## src/rtl/fir_coeff_pkg.sv

```systemverilog
// Shared types for the FIR coefficient loader: default tap width, tap type and
// the loader FSM state encoding.
package fir_coeff_pkg;

  localparam int unsigned DEFAULT_COEFF_BITS = 18;

  typedef logic signed [DEFAULT_COEFF_BITS-1:0] coeff_t;

  typedef enum logic [1:0] {
    IDLE,
    SWAP,
    FLUSH,
    DONE
  } loader_state_e;

endpackage

```

## src/rtl/fir_coeff_bank.sv

```systemverilog
// Shadow/active coefficient register bank: host writes land in shadow,
// a copy strobe moves the whole shadow bank into active in one edge.
module fir_coeff_bank
  import fir_coeff_pkg::*;
#(
  parameter int unsigned NTAPS      = 16,
  parameter int unsigned COEFF_BITS = DEFAULT_COEFF_BITS,
  parameter int unsigned AW         = $clog2(NTAPS + 1)
) (
  input  logic                          clk,
  input  logic                          rst_n,
  input  logic                          wr_en,
  input  logic [AW-1:0]                 wr_addr,
  input  logic [COEFF_BITS-1:0]         wr_data,
  input  logic                          copy,
  output logic [NTAPS*COEFF_BITS-1:0]   coeff
);

  logic [COEFF_BITS-1:0] shadow [NTAPS];
  logic [COEFF_BITS-1:0] active [NTAPS];

  always_ff @(posedge clk or negedge rst_n) begin
    if (!rst_n) begin
      for (int unsigned i = 0; i < NTAPS; i++) begin
        shadow[i] <= '0;
        active[i] <= '0;
      end
    end else begin
      // Copy reads the pre-edge shadow, so a write at the copy edge is not included.
      for (int unsigned i = 0; i < NTAPS; i++) begin
        if (wr_en && (wr_addr == AW'(i))) shadow[i] <= wr_data;
        if (copy) active[i] <= shadow[i];
      end
    end
  end

  always_comb begin
    coeff = '0;
    for (int unsigned i = 0; i < NTAPS; i++) begin
      coeff[i*COEFF_BITS +: COEFF_BITS] = active[i];
    end
  end

endmodule

```

## src/rtl/fir_coeff_loader.sv

```systemverilog
// Coefficient loader for a bank of 4-tap systolic FIR stages: shadow writes,
// atomic shadow->active swap, then DSP reset held while the pipeline flushes.
module fir_coeff_loader
  import fir_coeff_pkg::*;
#(
  parameter int unsigned NTAPS        = 16,
  parameter int unsigned COEFF_BITS   = DEFAULT_COEFF_BITS,
  parameter int unsigned FLUSH_CYCLES = 12,
  // One spare address bit so out-of-range indices (>= NTAPS) are expressible.
  localparam int unsigned AW          = $clog2(NTAPS + 1)
) (
  input  logic                          clk_i,
  input  logic                          rst_n_i,
  input  logic                          wr_valid_i,
  output logic                          wr_ready_o,
  input  logic [AW-1:0]                 wr_addr_i,
  input  logic [COEFF_BITS-1:0]         wr_data_i,
  input  logic                          commit_i,
  output logic                          busy_o,
  output logic                          addr_err_o,
  output logic                          dsp_rst_o,
  output logic                          update_o,
  output logic [NTAPS*COEFF_BITS-1:0]   coeff_o
);

  localparam int unsigned CW = (FLUSH_CYCLES > 1) ? $clog2(FLUSH_CYCLES) : 1;
  localparam logic [CW-1:0] FLUSH_LOAD = (FLUSH_CYCLES > 0) ? CW'(FLUSH_CYCLES - 1) : '0;

  loader_state_e state_q, state_d;
  logic [CW-1:0] flush_cnt;
  logic          ready_d, busy_d, dsp_rst_d, update_d;
  logic          wr_fire, in_range;

  assign wr_fire  = wr_valid_i && wr_ready_o;
  assign in_range = (wr_addr_i < AW'(NTAPS));

  always_comb begin
    state_d = state_q;
    case (state_q)
      IDLE:    if (commit_i) state_d = SWAP;
      SWAP:    state_d = (FLUSH_CYCLES == 0) ? DONE : FLUSH;
      FLUSH:   if (flush_cnt == '0) state_d = DONE;
      DONE:    state_d = IDLE;
      default: state_d = IDLE;
    endcase
    // Outputs are decoded from the next state so they can be registered.
    ready_d   = (state_d == IDLE);
    busy_d    = (state_d != IDLE);
    dsp_rst_d = (state_d == SWAP) || (state_d == FLUSH);
    update_d  = (state_d == DONE);
  end

  always_ff @(posedge clk_i or negedge rst_n_i) begin
    if (!rst_n_i) begin
      state_q    <= IDLE;
      wr_ready_o <= 1'b0;
      busy_o     <= 1'b0;
      dsp_rst_o  <= 1'b1;
      update_o   <= 1'b0;
    end else begin
      state_q    <= state_d;
      wr_ready_o <= ready_d;
      busy_o     <= busy_d;
      dsp_rst_o  <= dsp_rst_d;
      update_o   <= update_d;
    end
  end

  always_ff @(posedge clk_i or negedge rst_n_i) begin
    if (!rst_n_i) begin
      flush_cnt <= '0;
    end else if (state_q == SWAP) begin
      flush_cnt <= FLUSH_LOAD;
    end else if ((state_q == FLUSH) && (flush_cnt != '0)) begin
      flush_cnt <= flush_cnt - 1'b1;
    end
  end

  always_ff @(posedge clk_i or negedge rst_n_i) begin
    if (!rst_n_i) begin
      addr_err_o <= 1'b0;
    end else if (state_q == DONE) begin
      addr_err_o <= 1'b0;
    end else if (wr_fire && !in_range) begin
      addr_err_o <= 1'b1;
    end
  end

  fir_coeff_bank #(
    .NTAPS      (NTAPS),
    .COEFF_BITS (COEFF_BITS),
    .AW         (AW)
  ) u_bank (
    .clk     (clk_i),
    .rst_n   (rst_n_i),
    .wr_en   (wr_fire && in_range),
    .wr_addr (wr_addr_i),
    .wr_data (wr_data_i),
    .copy    (state_q == SWAP),
    .coeff   (coeff_o)
  );

endmodule

```

## config.mk

```make
export PLATFORM = asap7
export DESIGN_NAME = fir_coeff_loader
export DESIGN_NICKNAME = d
export VERILOG_FILES = /design/src/rtl/fir_coeff_pkg.sv /design/src/rtl/fir_coeff_bank.sv /design/src/rtl/fir_coeff_loader.sv
export SDC_FILE = /design/constraint.sdc
export NUM_CORES = 1
export LEC_CHECK = 0
export ABC_CLOCK_PERIOD_IN_PS = 510
export BUFFER_PORTS_ARGS = -buffer_cell BUFx2_ASAP7_75t_R
export CAP_MARGIN = 10
export CORE_MARGIN = 1
export CORE_UTILIZATION = 30
export CORNER = TC
export CTS_CLUSTER_SIZE = 20
export DETAILED_ROUTE_END_ITERATION = 7
export PLACE_DENSITY = 0.52
export SYNTH_ARGS = -nofsm -noshare
export SYNTH_HDL_FRONTEND = slang
export SYNTH_SLANG_ARGS = --single-unit
```

## constraint.sdc

```tcl
# times in ps, capacitances in fF
create_clock -name clk_i -period 510 [get_ports clk_i]
set_clock_uncertainty 5 [all_clocks]
set_input_delay 76.5 -clock clk_i [delete_from_list [all_inputs] [get_ports clk_i]]
set_output_delay 76.5 -clock clk_i [all_outputs]
set_load 1 [all_outputs]
```

## asap7_excerpts/config.mk

```make
# Some lines of asap7/config.mk
# The design's config.mk overrides what is set with ?=.
export DONT_USE_CELLS          = *x1p*_ASAP7* *xp*_ASAP7*
export DONT_USE_CELLS          += SDF* ICG*
export MIN_ROUTING_LAYER       ?= M2
export MIN_CLK_ROUTING_LAYER   ?= M4
export MAX_ROUTING_LAYER       ?= M7
```

## asap7_excerpts/tech.lef

```lef
# Some lines of asap7/lef/asap7_tech_1x_201209.lef
LAYER M1
  TYPE ROUTING ;
  DIRECTION VERTICAL ;
  PITCH 0.036 ;
  WIDTH 0.018 ;
END M1
LAYER M2
  TYPE ROUTING ;
  DIRECTION HORIZONTAL ;
  WIDTH 0.018 ;
  PITCH 0.045 0.036 ;
END M2
LAYER M3
  TYPE ROUTING ;
  DIRECTION VERTICAL ;
  PITCH 0.036 ;
  WIDTH 0.018 ;
END M3
LAYER M4
  TYPE ROUTING ;
  DIRECTION HORIZONTAL ;
  PITCH 0.048 ;
  WIDTH 0.024 ;
END M4
LAYER M5
  TYPE ROUTING ;
  DIRECTION VERTICAL ;
  PITCH 0.048 ;
  WIDTH 0.024 ;
END M5
LAYER M6
  TYPE ROUTING ;
  DIRECTION HORIZONTAL ;
  PITCH 0.064 ;
  WIDTH 0.032 ;
END M6
LAYER M7
  TYPE ROUTING ;
  DIRECTION VERTICAL ;
  PITCH 0.064 ;
  WIDTH 0.032 ;
  TYPE ROUTING ;
  DIRECTION VERTICAL ;
END M7
# Some lines of asap7/lef/asap7sc7p5t_28_R_1x_220121a.lef
SITE asap7sc7p5t
  CLASS CORE ;
  SIZE 0.054 BY 0.270 ;
END asap7sc7p5t
```

## asap7_excerpts/setRC.tcl

```tcl
# Some lines of asap7/setRC.tcl
# Resistance in kohm and capacitance in fF, per um of wire. Final timing uses extracted values instead.
set_layer_rc -layer M2 -resistance 4.62311E-02 -capacitance 1.84542E-01
set_layer_rc -layer M3 -resistance 3.63251E-02 -capacitance 1.53955E-01
set_layer_rc -layer M4 -resistance 2.03083E-02 -capacitance 1.89434E-01
set_layer_rc -layer M5 -resistance 1.93005E-02 -capacitance 1.71593E-01
set_layer_rc -layer M6 -resistance 1.18619E-02 -capacitance 1.76146E-01
set_layer_rc -layer M7 -resistance 1.25311E-02 -capacitance 1.47030E-01
set_wire_rc -signal -resistance 3.23151E-02 -capacitance 1.73323E-01
set_wire_rc -clock -resistance 5.13971E-02 -capacitance 1.44549E-01
```

## asap7_excerpts/cells.lib

```liberty
/* An excerpt, not the whole library; the values are those that the flow read. Cells: for some kinds
   of gate, the type with the most instances after synthesis (run 1). It also covers part of the
   worst setup path after synthesis (run 1). Delay tables are given for some arcs of that path.
   Where several tables fit an arc's edges, the slowest sets its delay; tables that set no delay on
   this path are left out. Units and nominal conditions, the same in each file, are given once.
   Other cells, attributes and tables are omitted. */
/* asap7/lib/NLDM/asap7sc7p5t_INVBUF_RVT_TT_nldm_220122.lib.gz */
library (asap7sc7p5t_INVBUF_RVT_TT_nldm_211120) {
  delay_model : table_lookup;
  capacitive_load_unit (1,ff);
  leakage_power_unit : "1pW";
  time_unit : "1ps";
  voltage_unit : "1V";
  nom_temperature : 25;
  nom_voltage : 0.7;
  operating_conditions (PVT_0P7V_25C) {
    process : 1;
    temperature : 25;
    voltage : 0.7;
  }
  lu_table_template (delay_template_7x7_x1) {
    variable_1 : input_net_transition;
    variable_2 : total_output_net_capacitance;
  }
  cell (BUFx12f_ASAP7_75t_R) {
    area : 0.26244;
    pin (Y) {
      direction : output;
      function : "A";
      timing () {
        related_pin : "A";
        timing_sense : positive_unate;
        timing_type : combinational;
        cell_fall (delay_template_7x7_x1) {
          index_1 ("5, 10, 20, 40, 80, 160, 320");
          index_2 ("5.76, 11.52, 23.04, 46.08, 92.16, 184.32, 368.64");
          values ( \
            "16.2531, 18.6136, 22.5512, 29.5339, 42.7988, 68.9533, 121.104", \
            "18.1214, 20.4883, 24.4453, 31.4325, 44.7167, 70.8636, 122.995", \
            "21.6225, 23.9807, 27.9103, 34.9016, 48.1752, 74.3416, 126.496", \
            "27.5888, 30.0249, 34.0631, 41.1239, 54.4568, 80.5981, 132.747", \
            "35.7581, 38.3931, 42.6129, 49.87, 63.2443, 89.4197, 141.538", \
            "46.9161, 49.8208, 54.4359, 61.9201, 75.4442, 101.596, 153.748", \
            "62.2664, 65.6266, 70.7808, 78.7848, 92.6449, 118.666, 170.649" \
          );
        }
      }
    }
    pin (A) {
      direction : input;
      capacitance : 2.34288;
    }
  }
  cell (INVx1_ASAP7_75t_R) {
    area : 0.04374;
    leakage_power () {
      value : 51.1588;
    }
    pin (Y) {
      direction : output;
      function : "!A";
    }
    pin (A) {
      direction : input;
      capacitance : 0.619928;
    }
  }
}
/* asap7/lib/NLDM/asap7sc7p5t_OA_RVT_TT_nldm_211120.lib.gz */
library (asap7sc7p5t_OA_RVT_TT_nldm_211120) {
  lu_table_template (delay_template_7x7_x1) {
    variable_1 : input_net_transition;
    variable_2 : total_output_net_capacitance;
  }
  cell (OA21x2_ASAP7_75t_R) {
    area : 0.10206;
    leakage_power () {
      value : 177.822;
    }
    pin (Y) {
      direction : output;
      function : "(A1 * B) + (A2 * B)";
      timing () {
        related_pin : "B";
        timing_sense : positive_unate;
        timing_type : combinational;
        when : "(A1 * !A2)";
        cell_rise (delay_template_7x7_x1) {
          index_1 ("5, 10, 20, 40, 80, 160, 320");
          index_2 ("1.44, 2.88, 5.76, 11.52, 23.04, 46.08, 92.16");
          values ( \
            "21.7928, 25.4705, 31.8497, 43.6419, 66.6094, 112.272, 203.448", \
            "22.9436, 26.6196, 33.0126, 44.8115, 67.7867, 113.45, 204.626", \
            "25.2324, 28.9025, 35.2839, 47.0827, 70.0692, 115.737, 206.917", \
            "29.2952, 33.0099, 39.4472, 51.2875, 74.2873, 119.955, 211.137", \
            "35.3927, 39.2085, 45.718, 57.6294, 80.7269, 126.425, 217.599", \
            "43.9124, 47.909, 54.5765, 66.5786, 89.7647, 135.739, 226.766", \
            "55.1543, 59.5648, 66.5564, 78.8002, 101.9, 147.681, 239.123" \
          );
        }
      }
    }
    pin (A1) {
      direction : input;
      capacitance : 0.554684;
    }
    pin (A2) {
      direction : input;
      capacitance : 0.584891;
    }
    pin (B) {
      direction : input;
      capacitance : 0.572654;
    }
  }
}
/* asap7/lib/NLDM/asap7sc7p5t_SEQ_RVT_TT_nldm_220123.lib */
library (asap7sc7p5t_SEQ_RVT_TT_nldm_220123) {
  cell (DFFASRHQNx1_ASAP7_75t_R) {
    area : 0.37908;
    leakage_power () {
      value : 288.555;
    }
    pin (QN) {
      direction : output;
      function : "IQN";
    }
    pin (CLK) {
      direction : input;
      capacitance : 0.462899;
    }
    pin (D) {
      direction : input;
      capacitance : 0.561679;
    }
    pin (RESETN) {
      direction : input;
      capacitance : 0.73979;
    }
    pin (SETN) {
      direction : input;
      capacitance : 1.07945;
    }
    ff (IQN,IQNN) {
      clear : "!SETN";
      clocked_on : "CLK";
      next_state : "!D";
      preset : "!RESETN";
    }
  }
}
/* asap7/lib/NLDM/asap7sc7p5t_SIMPLE_RVT_TT_nldm_211120.lib.gz */
library (asap7sc7p5t_SIMPLE_RVT_TT_nldm_211120) {
  lu_table_template (delay_template_7x7_x1) {
    variable_1 : input_net_transition;
    variable_2 : total_output_net_capacitance;
  }
  cell (OR3x1_ASAP7_75t_R) {
    area : 0.08748;
    pin (Y) {
      direction : output;
      function : "(A) + (B) + (C)";
      timing () {
        related_pin : "B";
        timing_sense : positive_unate;
        timing_type : combinational;
        cell_fall (delay_template_7x7_x1) {
          index_1 ("5, 10, 20, 40, 80, 160, 320");
          index_2 ("0.72, 1.44, 2.88, 5.76, 11.52, 23.04, 46.08");
          values ( \
            "27.4302, 31.0292, 36.947, 47.2419, 66.3424, 103.807, 178.462", \
            "28.5706, 32.1562, 38.094, 48.3869, 67.5059, 104.964, 179.622", \
            "30.9661, 34.5532, 40.4876, 50.7821, 69.9154, 107.366, 182.025", \
            "35.4464, 39.0772, 45.0603, 55.3883, 74.5117, 111.955, 186.613", \
            "42.1911, 46.0072, 52.2006, 62.8343, 82.1971, 119.682, 194.327", \
            "52.2049, 56.285, 62.7755, 73.5906, 93.0974, 131.046, 205.641", \
            "67.7803, 72.1708, 79.2073, 90.3937, 110.074, 147.822, 223.104" \
          );
        }
      }
    }
    pin (A) {
      direction : input;
      capacitance : 0.591509;
    }
    pin (B) {
      direction : input;
      capacitance : 0.553062;
    }
    pin (C) {
      direction : input;
      capacitance : 0.553348;
    }
  }
}
```

# Cells and area after synthesis (run 1), for the excerpt's cell types
# synth_cell_usage
lib_cell,n,total_area_um2
DFFASRHQNx1,587,222.520
OA21x2,488,49.805
INVx1,482,21.083
OR3x1,292,25.544
BUFx12f,2,0.525
types not in the excerpt (25),615,53.902
total,2466,373.379

# Slew, load and delay along the worst setup path after synthesis (run 1)
# Ideal clock, no wire load.
# synth_launch
path_kind,input-to-reg
port_arrival_ps,76.5
# synth_path_arcs
lib_cell,pins,edges,input_slew_ps,fanout,load_fF,cell_delay_ps,out_arrival_ps
BUFx6f,A -> Y,fall -> fall,0.0,8,6.43,16.7,93.2
OR3x1,B -> Y,fall -> fall,12.0,2,1.05,30.7,123.9
OR5x1,E -> Y,fall -> fall,14.2,1,1.20,50.4,174.3
BUFx6f,A -> Y,fall -> fall,19.9,9,11.63,27.3,201.6
BUFx12f,A -> Y,fall -> fall,18.0,10,9.90,22.6,224.2
NAND2x1,B -> Y,fall -> rise,11.3,1,0.57,9.9,234.1
OA21x2,B -> Y,rise -> rise,17.6,1,0.56,22.4,256.5
# synth_path_end
arrival_time_ps,256.5
t_required_ps,486.2
setup_slack_ps,229.6

==> flow_summary.toml, run 1 <==
[clock_network]
cts_made_buffers = 37
cts_tree = "built"
cts_max_level = 2
clk_latency_ps = 98
clock-sinks = 587
clkTransAtPathRegs_ps = 16
root_buffer = "BUFx8"
clk_path_buf_depth = 3

[yosys]
synth_area_um2 = 373
ys_types = 30
synth-main-ff-cell = "DFFASRHQNx1"
synth_top_cell_area_share_pct = 59.6
syn_inst = 2466
ys_ff_latch = 587
syn_area_per_cell_um2 = 0.151
yosys_warnings = 1
async_flop_share_pct = 100
synth.area.top_cells = "DFFASRHQNx1 (60%), OA21x2 (13%), OR3x1 (6.8%)"
ys_seq_area_share_pct = 59.6
yosys.area.top_type = "DFFASRHQNx1"

[floorplan]
ios = 320
die_h_um = 37.3
core_area_mm2 = 0.00124
rows = 130
die_area_mm2 = 0.00139
die_x_um = 37.3
start_util_pct = 30.2

[critical_path]
crit_chain = "AND2x2 -> BUFx10 -> NAND2x1 -> OA21x2"
crit_slowest_cell = "DFFASRHQNx1"
crit_type = "reg -> reg"
cp.arrival_ps = 448
critPathTopFamily = "simple AND/OR/NAND/NOR gates"
max_stage_delay_ps = 88
start_kind = "flip-flop"
cp_max_fo = 100
required_ps = 578
crit_buf_inv = 1
end_kind = "flip-flop"

[detailed_routing]
drc = 0
routed_wl_um = 9770
viasPerCell = 7.05
drt_iter0_drc = 544
avgRoutedWirePerCell_um = 2.70
first_pass_iters = 4
postRouteAntennaNets = 0
via_count = 25400

[outcome]
status = "finished, final reports clean"

[placed_design]
io_buffers = 319
hpwl_um = 6010
place.gp.congestion = 0.539

[layout]
multiInputGateArea_um2 = 114
num-fill-cells = 6021
seqCellArea_um2 = 223
diodes = 0
fin_util_pct = 35.3
nNetsFinal = 3293
synthToLayoutAreaGrowth_pct = 16.7
layout-drive-gt1-share_pct = 28.1

[worst_hold_path]
hold_path.class = "in -> async"

[timing]
tightest_slew_ps = 276
fin_setup_tns_ps = 0
fmax_mhz = 2630
finalCritPeriodShare_pct = 74.6
hold_viol_final = 0
rsz0062_at_grt = "no"
setup_violations = 0
maxSlewHeadroom_pct = 13.9
period_minus_slack_ps = 380
drv_slew = 0

[power_and_ir_drop]
peakVddDrop_mv = 3.83
power_density_mw_per_mm2 = 12500
p_leak_nw = 300

[grt]
grt_overflow = 0
grt_max_degree = 187
grt_pass1_wl_um = 14100
grt_pass1_vias = 21500
grtUsageTotal_pct = 8.27

[run]
cap_violations = 0
[cell families (layout without fill, tap and decap cells)]
logic type | Yosys count | count (layout) | share of synthesized area, %
buf+inv | 665 | 899 | 9.75
simple gates | 629 | 629 | 15.0
flops | 587 | 587 | 59.6
compound gates | 584 | 584 | 15.6
other cells | 1 | 587 | 0.0117
[report_power, final]
group	internal [W]	switching, W	total [W]
sequential	0.00208	0.000201	0.00228
clock	0.000555	0.000496	0.00105
combinational	0.00105	0.00104	0.00209
total	0.00369	0.00174	0.00542
[synth_stat cells, types with 2 or more instances]
| cell | number |
|---|---|
| DFFASRHQNx1 | 587 |
| OA21x2 | 488 |
| INVx1 | 482 |
| OR3x1 | 292 |
| NAND2x1 | 210 |
| BUFx2 | 115 |
| AO21x1 | 91 |
| AND3x1 | 76 |
| BUFx3 | 49 |
| NOR2x1 | 23 |
| BUFx4f | 10 |
| AND2x2 | 6 |
| BUFx6f | 6 |
| OR4x1 | 4 |
| OR5x1 | 4 |
| OR2x2 | 3 |
| AND4x1 | 2 |
| AND5x1 | 2 |
| AND5x2 | 2 |
| AOI21x1 | 2 |
| BUFx12f | 2 |
| NOR2x2 | 2 |
[worst reg2reg max path, stage by stage (launching register included)]
cell         delay, ps
DFFASRHQNx1         88
AND2x2              63
BUFx10              71
NAND2x1            102
OA21x2              27
[cells in the final DEF (no fill, tap or decap), types with 6 or more instances in the layout]
master / n
DFFASRHQNx1: 587
TIEHIx1: 587
OA21x2: 488
INVx1: 481
BUFx2: 330
OR3x1: 292
NAND2x1: 210
AO21x1: 91
AND3x1: 76
BUFx16f: 34
NOR2x1: 23
BUFx3: 20
BUFx8: 10
BUFx6f: 9
AND2x2: 6
BUFx10: 6
[final timing paths]
| kind | startpoint | to | slack (ps) | depth (start not counted) |
|---|---|---|---|---|
| min in group clk_i | wr_valid_i | addr_err_o$_DFFE_PN0P_ | 23 | 3 |
| max | state_q[1]$_DFF_PN0_ | u_bank.coeff[73]$_DFFE_PN0P_ | 130 | 4 |
| max in group asynchronous | rst_n_i | u_bank.coeff[59]$_DFFE_PN0P_ | 318 | 4 |
| max reg2reg | state_q[1]$_DFF_PN0_ | u_bank.coeff[73]$_DFFE_PN0P_ | 130 | 4 |
| min | rst_n_i | u_bank.shadow[44]$_DFFE_PN0P_ | 11 | 3 |
| min reg2reg | u_bank.shadow[208]$_DFFE_PN0P_ | u_bank.coeff[82]$_DFFE_PN0P_ | 58 | 2 |
[routing by layer]
metal	wire length [µm]	up-vias	part of all wire [%]	track usage, %
M2	4140	15000	42	21.4
M7	0	-	0	0
M4	941	236	9.6	2.32
M1	-	8757	-	-
M6	4	0	0.041	0
M5	243	4	2.5	1.55
M3	4440	1478	45	15.5
[through the flow]
| step | std cells | hold WS, ps | area, µm² | setup slack [ps] | power, W |
|---|---|---|---|---|---|
| after CTS | 3612 | 8.51 | 436 | 139 | 0.00547 |
| after floorplan | 3052 | 44.8 | 399 | 230 | 0.00383 |
| final | 3612 | 10.9 | 436 | 130 | 0.00542 |
| after global routing | 3612 | 7.51 | 436 | 113 | 0.00564 |
| after global placement | 3549 | 64.8 | 421 | 106 | 0.00441 |
| after detailed placement | 3549 | 64.7 | 421 | 98.8 | 0.00442 |
[final cells by class]
type,count,area share [%]
Tap cell,326,2.18
Clock inverter,6,0.201
Tie cell,587,5.89
Clock buffer,53,3.09
Inverter,483,4.87
Multi-Input combinational cell,1213,26.3
Sequential cell,587,51.1
Timing Repair Buffer,357,6.42
[state kept, by name, indices dropped and copies added (netlist names), 2 cells and up]
signal         count
u_bank.shadow    288
u_bank.coeff     288
flush_cnt          4
state_q            2
[repair_timing]
action / 4_1_cts / 5_1_grt
setup buffers: 0 / 0
endpoints found under the hold margin: 59 / 0
hold buffers: 4 / 0
resized for setup: 0 / 0
Note: power is estimated with default switching activity, not from simulation.
==> run 2, diff against run 1 <==
--- a/config.mk
+++ b/config.mk
@@ -5,7 +5,8 @@
 export SDC_FILE = /design/constraint.sdc
 export NUM_CORES = 1
 export LEC_CHECK = 0
-export ABC_CLOCK_PERIOD_IN_PS = 510
+export ABC_AREA = 1
+export ABC_CLOCK_PERIOD_IN_PS = 400
 export BUFFER_PORTS_ARGS = -buffer_cell BUFx2_ASAP7_75t_R
 export CAP_MARGIN = 10
 export CORE_MARGIN = 1
==> constraint.sdc (replaced) <==
# times in ps, capacitances in fF
create_clock -name clk_i -period 400 [get_ports clk_i]
set_clock_uncertainty 5 [all_clocks]
set_input_delay 60 -clock clk_i [delete_from_list [all_inputs] [get_ports clk_i]]
set_output_delay 60 -clock clk_i [all_outputs]
set_load 1 [all_outputs]
==> run 2 against run 1 <==
Effect of this change: first-iteration DRC count up 43%; worst hold slack worse by 0.74 ps; final area up 12%; die area increased by 14%; sequential share of layout area decreased by 5.7 points; final cell count up 13%; synthesized cell count up 16%; critical path depth up 2; critical endpoint is now u_bank.coeff[75]$_DFFE_PN0P_; largest power group unchanged.
==> flow_summary.toml, run 2 <==
[outcome]
status = "finished, final reports clean"

[clock_network]
clk_path_buf_depth = 3
root_buffer = "BUFx8"
cts_setup_buffers = 0
clock-sinks = 587
cts_max_level = 2
cts_tree = "built"
clk_latency_ps = 101
cts_made_buffers = 37
clkTransAtPathRegs_ps = 17

[yosys]
syn_area_per_cell_um2 = 0.150
synth.area.top_cells = "DFFASRHQNx1 (52%), NOR2x1 (12%), INVx1 (6.0%)"
syn_inst = 2869
yosys_warnings = 1
async_flop_share_pct = 100
ys_types = 28
ys_ff_latch = 587
synth-main-ff-cell = "DFFASRHQNx1"
synth_most_common_cell = "NOR2x1"
ys_seq_area_share_pct = 51.8
synthTopCellsByCount = "NOR2x1 (605), INVx1 (594), DFFASRHQNx1 (587)"
yosys.area.top_type = "DFFASRHQNx1"
synth_top_cell_area_share_pct = 51.8
synth_area_um2 = 430

[worst_hold_path]
hold_path.class = "in -> reg"
hold_depth = 4

[critical_path]
reg2reg_depth = 6
crit_type = "reg -> reg"
cp_max_fo = 68
start_kind = "flip-flop"
required_ps = 470
cp.arrival_ps = 402
end_kind = "flip-flop"

[timing]
tightest_slew_ps = 263
period_minus_slack_ps = 332
drv_slew = 0
postLayoutSetupSlackWorst_ps = 68.3
finalCritPeriodShare_pct = 82.9
rsz0062_at_grt = "no"
fin_setup_tns_ps = 0
maxSlewHeadroom_pct = 17.8
hold_viol_final = 0
whs_ps = 10.2
fmax_mhz = 3010
setup_violations = 0

[run]
cap_violations = 0

[detailed_routing]
viasPerCell = 6.50
postRouteAntennaNets = 0
drc = 0
drt_iter0_drc = 780
routed_wl_um = 10500
first_pass_iters = 4
avgRoutedWirePerCell_um = 2.58
via_count = 26400

[layout]
diodes = 0
final_cell_mix = "NOR2x1 (604), INVx1 (594), DFFASRHQNx1 (587), TIEHIx1 (587), BUFx2 (330)"
fin_util_pct = 34.5
nNetsFinal = 3726
synthToLayoutAreaGrowth_pct = 14.0
final_common_cell = "NOR2x1"
finalNonFillerCells = 4069
layout-drive-gt1-share_pct = 18.2

[grt]
grt_overflow = 0
grt_pass1_wl_um = 15200
grtUsageTotal_pct = 7.86
grt_max_degree = 87
grt_pass1_vias = 23100

[power_and_ir_drop]
peakVddDrop_mv = 6.16
p_leak_nw = 310
power_density_mw_per_mm2 = 14500

[floorplan]
die_h_um = 39.8
start_util_pct = 30.3
die_area_mm2 = 0.00159
ios = 320
core_area_mm2 = 0.00142
rows = 139
die_x_um = 39.8

[placed_design]
place.gp.congestion = 0.540
hpwl_um = 6900
dp.cells = 4003
io_buffers = 319
pre_cts_ws_ps = 65.0
[run 2: per-layer routing]
metal	track usage (%)	wire length, µm	share of wire (%)
M6	0	0	0
M7	0	0	0
M2	20.7	4620	44
M3	14.9	4880	46
M4	1.79	776	7.4
M5	1.30	231	2.2
[run 2: final timing paths]
check	startpoint	end	slack, ps
min in group asynchronous	rst_n_i	u_bank.coeff[242]$_DFFE_PN0P_	13
min reg2reg	u_bank.shadow[272]$_DFFE_PN0P_	u_bank.coeff[2]$_DFFE_PN0P_	56
max	state_q[1]$_DFF_PN0_	u_bank.coeff[75]$_DFFE_PN0P_	68
min	wr_addr_i[4]	addr_err_o$_DFFE_PN0P_	10
max reg2reg	state_q[1]$_DFF_PN0_	u_bank.coeff[75]$_DFFE_PN0P_	68
max in group asynchronous	rst_n_i	dsp_rst_o$_DFF_PN1_	271
[run 2: layout make-up]
class	instances	area, µm²
Fill cell	6827	929
Sequential cell	587	223
Multi-Input combinational cell	1495	159
Timing Repair Buffer	389	31.3
Inverter	602	26.5
Tie cell	587	25.7
Clock buffer	54	13.7
Tap cell	348	10.1
Clock inverter	7	0.642
[run 2: through the flow]
step	instance area, µm²	total power (W)
after floorplan	455	0.00505
after global placement	475	0.00581
after detailed placement	475	0.00582
after CTS	490	0.00719
after global routing	490	0.00742
final	490	0.00712
[run 2: timing repair]
item / in CTS / in global routing
hold endpoints to repair: 35 / 0
hold buffers: 5 / 0
resized for setup: 0 / 0
[run 2: power by group]
group          switching (W)  internal, W
Sequential          0.000430      0.00252
Combinational        0.00156      0.00125
Clock               0.000642     0.000721
Total                0.00263      0.00449
[run 2: cells by family (layout without fill, tap and decap cells)]
kind of cell,count (synthesis),after routing,synth area share [%]
flops,587,587,51.8
other cells,1,587,0.0102
simple gates,907,907,23.1
compound gates,588,588,14.0
buf+inv,786,1052,11.1
[run 2: critical path: stages (launching register included)]
cell and delay (ps):
DFFASRHQNx1 77, INVx1 31, NOR2x2 18, BUFx6f 29
BUFx6f 51, NOR2x1 24, AO21x1 20
==> run 3, diff against run 2 <==
--- a/config.mk
+++ b/config.mk
@@ -6,7 +6,7 @@
 export NUM_CORES = 1
 export LEC_CHECK = 0
 export ABC_AREA = 1
-export ABC_CLOCK_PERIOD_IN_PS = 400
+export ABC_CLOCK_PERIOD_IN_PS = 330
 export BUFFER_PORTS_ARGS = -buffer_cell BUFx2_ASAP7_75t_R
 export CAP_MARGIN = 10
 export CORE_MARGIN = 1
==> constraint.sdc (replaced) <==
# times in ps, capacitances in fF
create_clock -name clk_i -period 330 [get_ports clk_i]
set_clock_uncertainty 5 [all_clocks]
set_input_delay 49.5 -clock clk_i [delete_from_list [all_inputs] [get_ports clk_i]]
set_output_delay 49.5 -clock clk_i [all_outputs]
set_load 1 [all_outputs]
==> run 3 against run 2 <==
Effect of this change: die area stayed put; non-clock buffer count up 32; worst hold slack lost 0.26 ps; fmax increased by 4.1%; final cell count grew 0.66%; via count barely moved; critical path type unchanged; largest cell class unchanged; largest power group unchanged.
==> flow_summary.toml, run 3 (synthesis gave the netlist of run 2 again) <==
[outcome]
status = "finished, final reports clean"

[critical_path]
required_ps = 400
cp_max_fo = 106
crit_slowest_cell = "DFFASRHQNx1"
critPathTopFamily = "buffers and inverters"
crit_chain = "INVx1 -> NOR2x2 -> BUFx6f -> BUFx24 -> NOR2x1 -> AO21x1"
start_kind = "flip-flop"
crit_type = "reg -> reg"
cp.arrival_ps = 389
max_stage_delay_ps = 75
end_kind = "flip-flop"
crit_buf_inv = 3

[layout]
nNetsFinal = 3758
fin_util_pct = 34.9
num-fill-cells = 6869
final_common_cell = "NOR2x1"
seqCellArea_um2 = 223
synthToLayoutAreaGrowth_pct = 15.2
multiInputGateArea_um2 = 159
layout-drive-gt1-share_pct = 18.8
diodes = 0
final_cell_mix = "NOR2x1 (604), INVx1 (594), DFFASRHQNx1 (587), TIEHIx1 (587), BUFx2 (330)"

[detailed_routing]
avgRoutedWirePerCell_um = 2.53
drc = 0
first_pass_iters = 4
routed_wl_um = 10400
wl_m3_um = 4870
via_count = 26400
drt_iter0_drc = 631
wl_m2_um = 4530
dr_wl_m4_um = 731
postRouteAntennaNets = 0
viasPerCell = 6.45

[placed_design]
io_buffers = 319
place.gp.congestion = 0.547
hpwl_um = 7180

[timing]
drv_slew = 0
setup_violations = 0
maxSlewHeadroom_pct = 38.5
rsz0062_at_grt = "no"
whs_ps = 9.92
fin_setup_tns_ps = 0
finalCritPeriodShare_pct = 96.5
period_minus_slack_ps = 319
hold_viol_final = 0
tightest_slew_ps = 197
fmax_mhz = 3140

[grt]
grt_pass1_vias = 22900
grt_max_degree = 107
grt_pass1_wl_um = 15000
grtUsageTotal_pct = 7.74
grt_overflow = 0

[floorplan]
die_x_um = 39.8
start_util_pct = 30.3
die_area_mm2 = 0.00159
rows = 139
core_area_mm2 = 0.00142
die_h_um = 39.8
ios = 320

[clock_network]
cts_tree = "built"
clk_latency_ps = 99
cts_setup_buffers = 0
clkTransAtPathRegs_ps = 16
clock-sinks = 587
root_buffer = "BUFx8"
cts_made_buffers = 37
clk_path_buf_depth = 3
cts_max_level = 2

[power_and_ir_drop]
swShare_pct = 36.8
p_sw_w = 0.00318
peakVddDrop_mv = 7.14
power_density_mw_per_mm2 = 17500
p_leak_nw = 319
seqPwrFrac_pct = 41.2
internal_power_w = 0.00546
power_frac_comb_pct = 39.9
p_clk_share_pct = 19.0

[worst_hold_path]
hold_path.class = "in -> reg"

[run]
cap_violations = 0
-- run 3: final timing paths --
path	from	to	slack [ps]	cells after the start
max	state_q[1]$_DFF_PN0_	u_bank.coeff[277]$_DFFE_PN0P_	11	6
min	wr_data_i[16]	u_bank.shadow[286]$_DFFE_PN0P_	10	3
max reg2reg	state_q[1]$_DFF_PN0_	u_bank.coeff[277]$_DFFE_PN0P_	11	6
min reg2reg	u_bank.shadow[226]$_DFFE_PN0P_	u_bank.coeff[64]$_DFFE_PN0P_	56	2
max in group asynchronous	rst_n_i	dsp_rst_o$_DFF_PN1_	211	4
min in group asynchronous	rst_n_i	u_bank.coeff[250]$_DFFE_PN0P_	11	4
-- run 3: metal layers --
| layer | share of wire (%) | vias to the layer above | GRT usage, % |
|---|---|---|---|
| M1 | - | 9639 | - |
| M2 | 44 | 15400 | 20.3 |
| M3 | 47 | 1165 | 14.8 |
| M7 | 0 | - | 0 |
| M6 | 0 | 0 | 0 |
| M5 | 2.2 | 0 | 1.20 |
| M4 | 7.1 | 203 | 1.75 |
-- run 3: worst min-delay path, stage by stage --
cell and delay (ps):
BUFx2 31, NOR2x1 24, NOR2x2 9
-- run 3: repair_timing --
action	4_1_cts	5_1_grt
hold buffers	9	0
hold endpoints to repair	52	0
gates resized for setup	0	0
-- run 3: cell type report --
class                      count  area share, %
inverter                     602           5.35
multi-input combinational   1495           32.2
tap                          348           2.05
clock inverter                 5          0.200
timing repair buffer         421           7.25
sequential                   587           45.0
clock buffer                  51           2.75
tie                          587           5.19
-- run 3: metrics by stage --
step           instance area [µm²]  power [W]  setup WS [ps]  instances
6_report                       495    0.00864           11.4       4096
5_1_grt                        495    0.00900           8.87       4096
4_1_cts                        495    0.00873           21.7       4096
3_5_place_dp                   479    0.00709           20.8       4031
3_3_place_gp                   479    0.00707           20.5       4031
2_1_floorplan                  455    0.00612           66.5       3455
-- run 3: power groups by stage --
| stage | logic [W] | clock network, W | registers [W] |
|---|---|---|---|
| 3_5_place_dp | 0.00348 | 0 | 0.00360 |
| 5_1_grt | 0.00367 | 0.00173 | 0.00361 |
| 2_1_floorplan | 0.00262 | 0 | 0.00350 |
| 6_report | 0.00345 | 0.00164 | 0.00356 |
| 3_3_place_gp | 0.00346 | 0 | 0.00361 |
| 4_1_cts | 0.00350 | 0.00167 | 0.00357 |
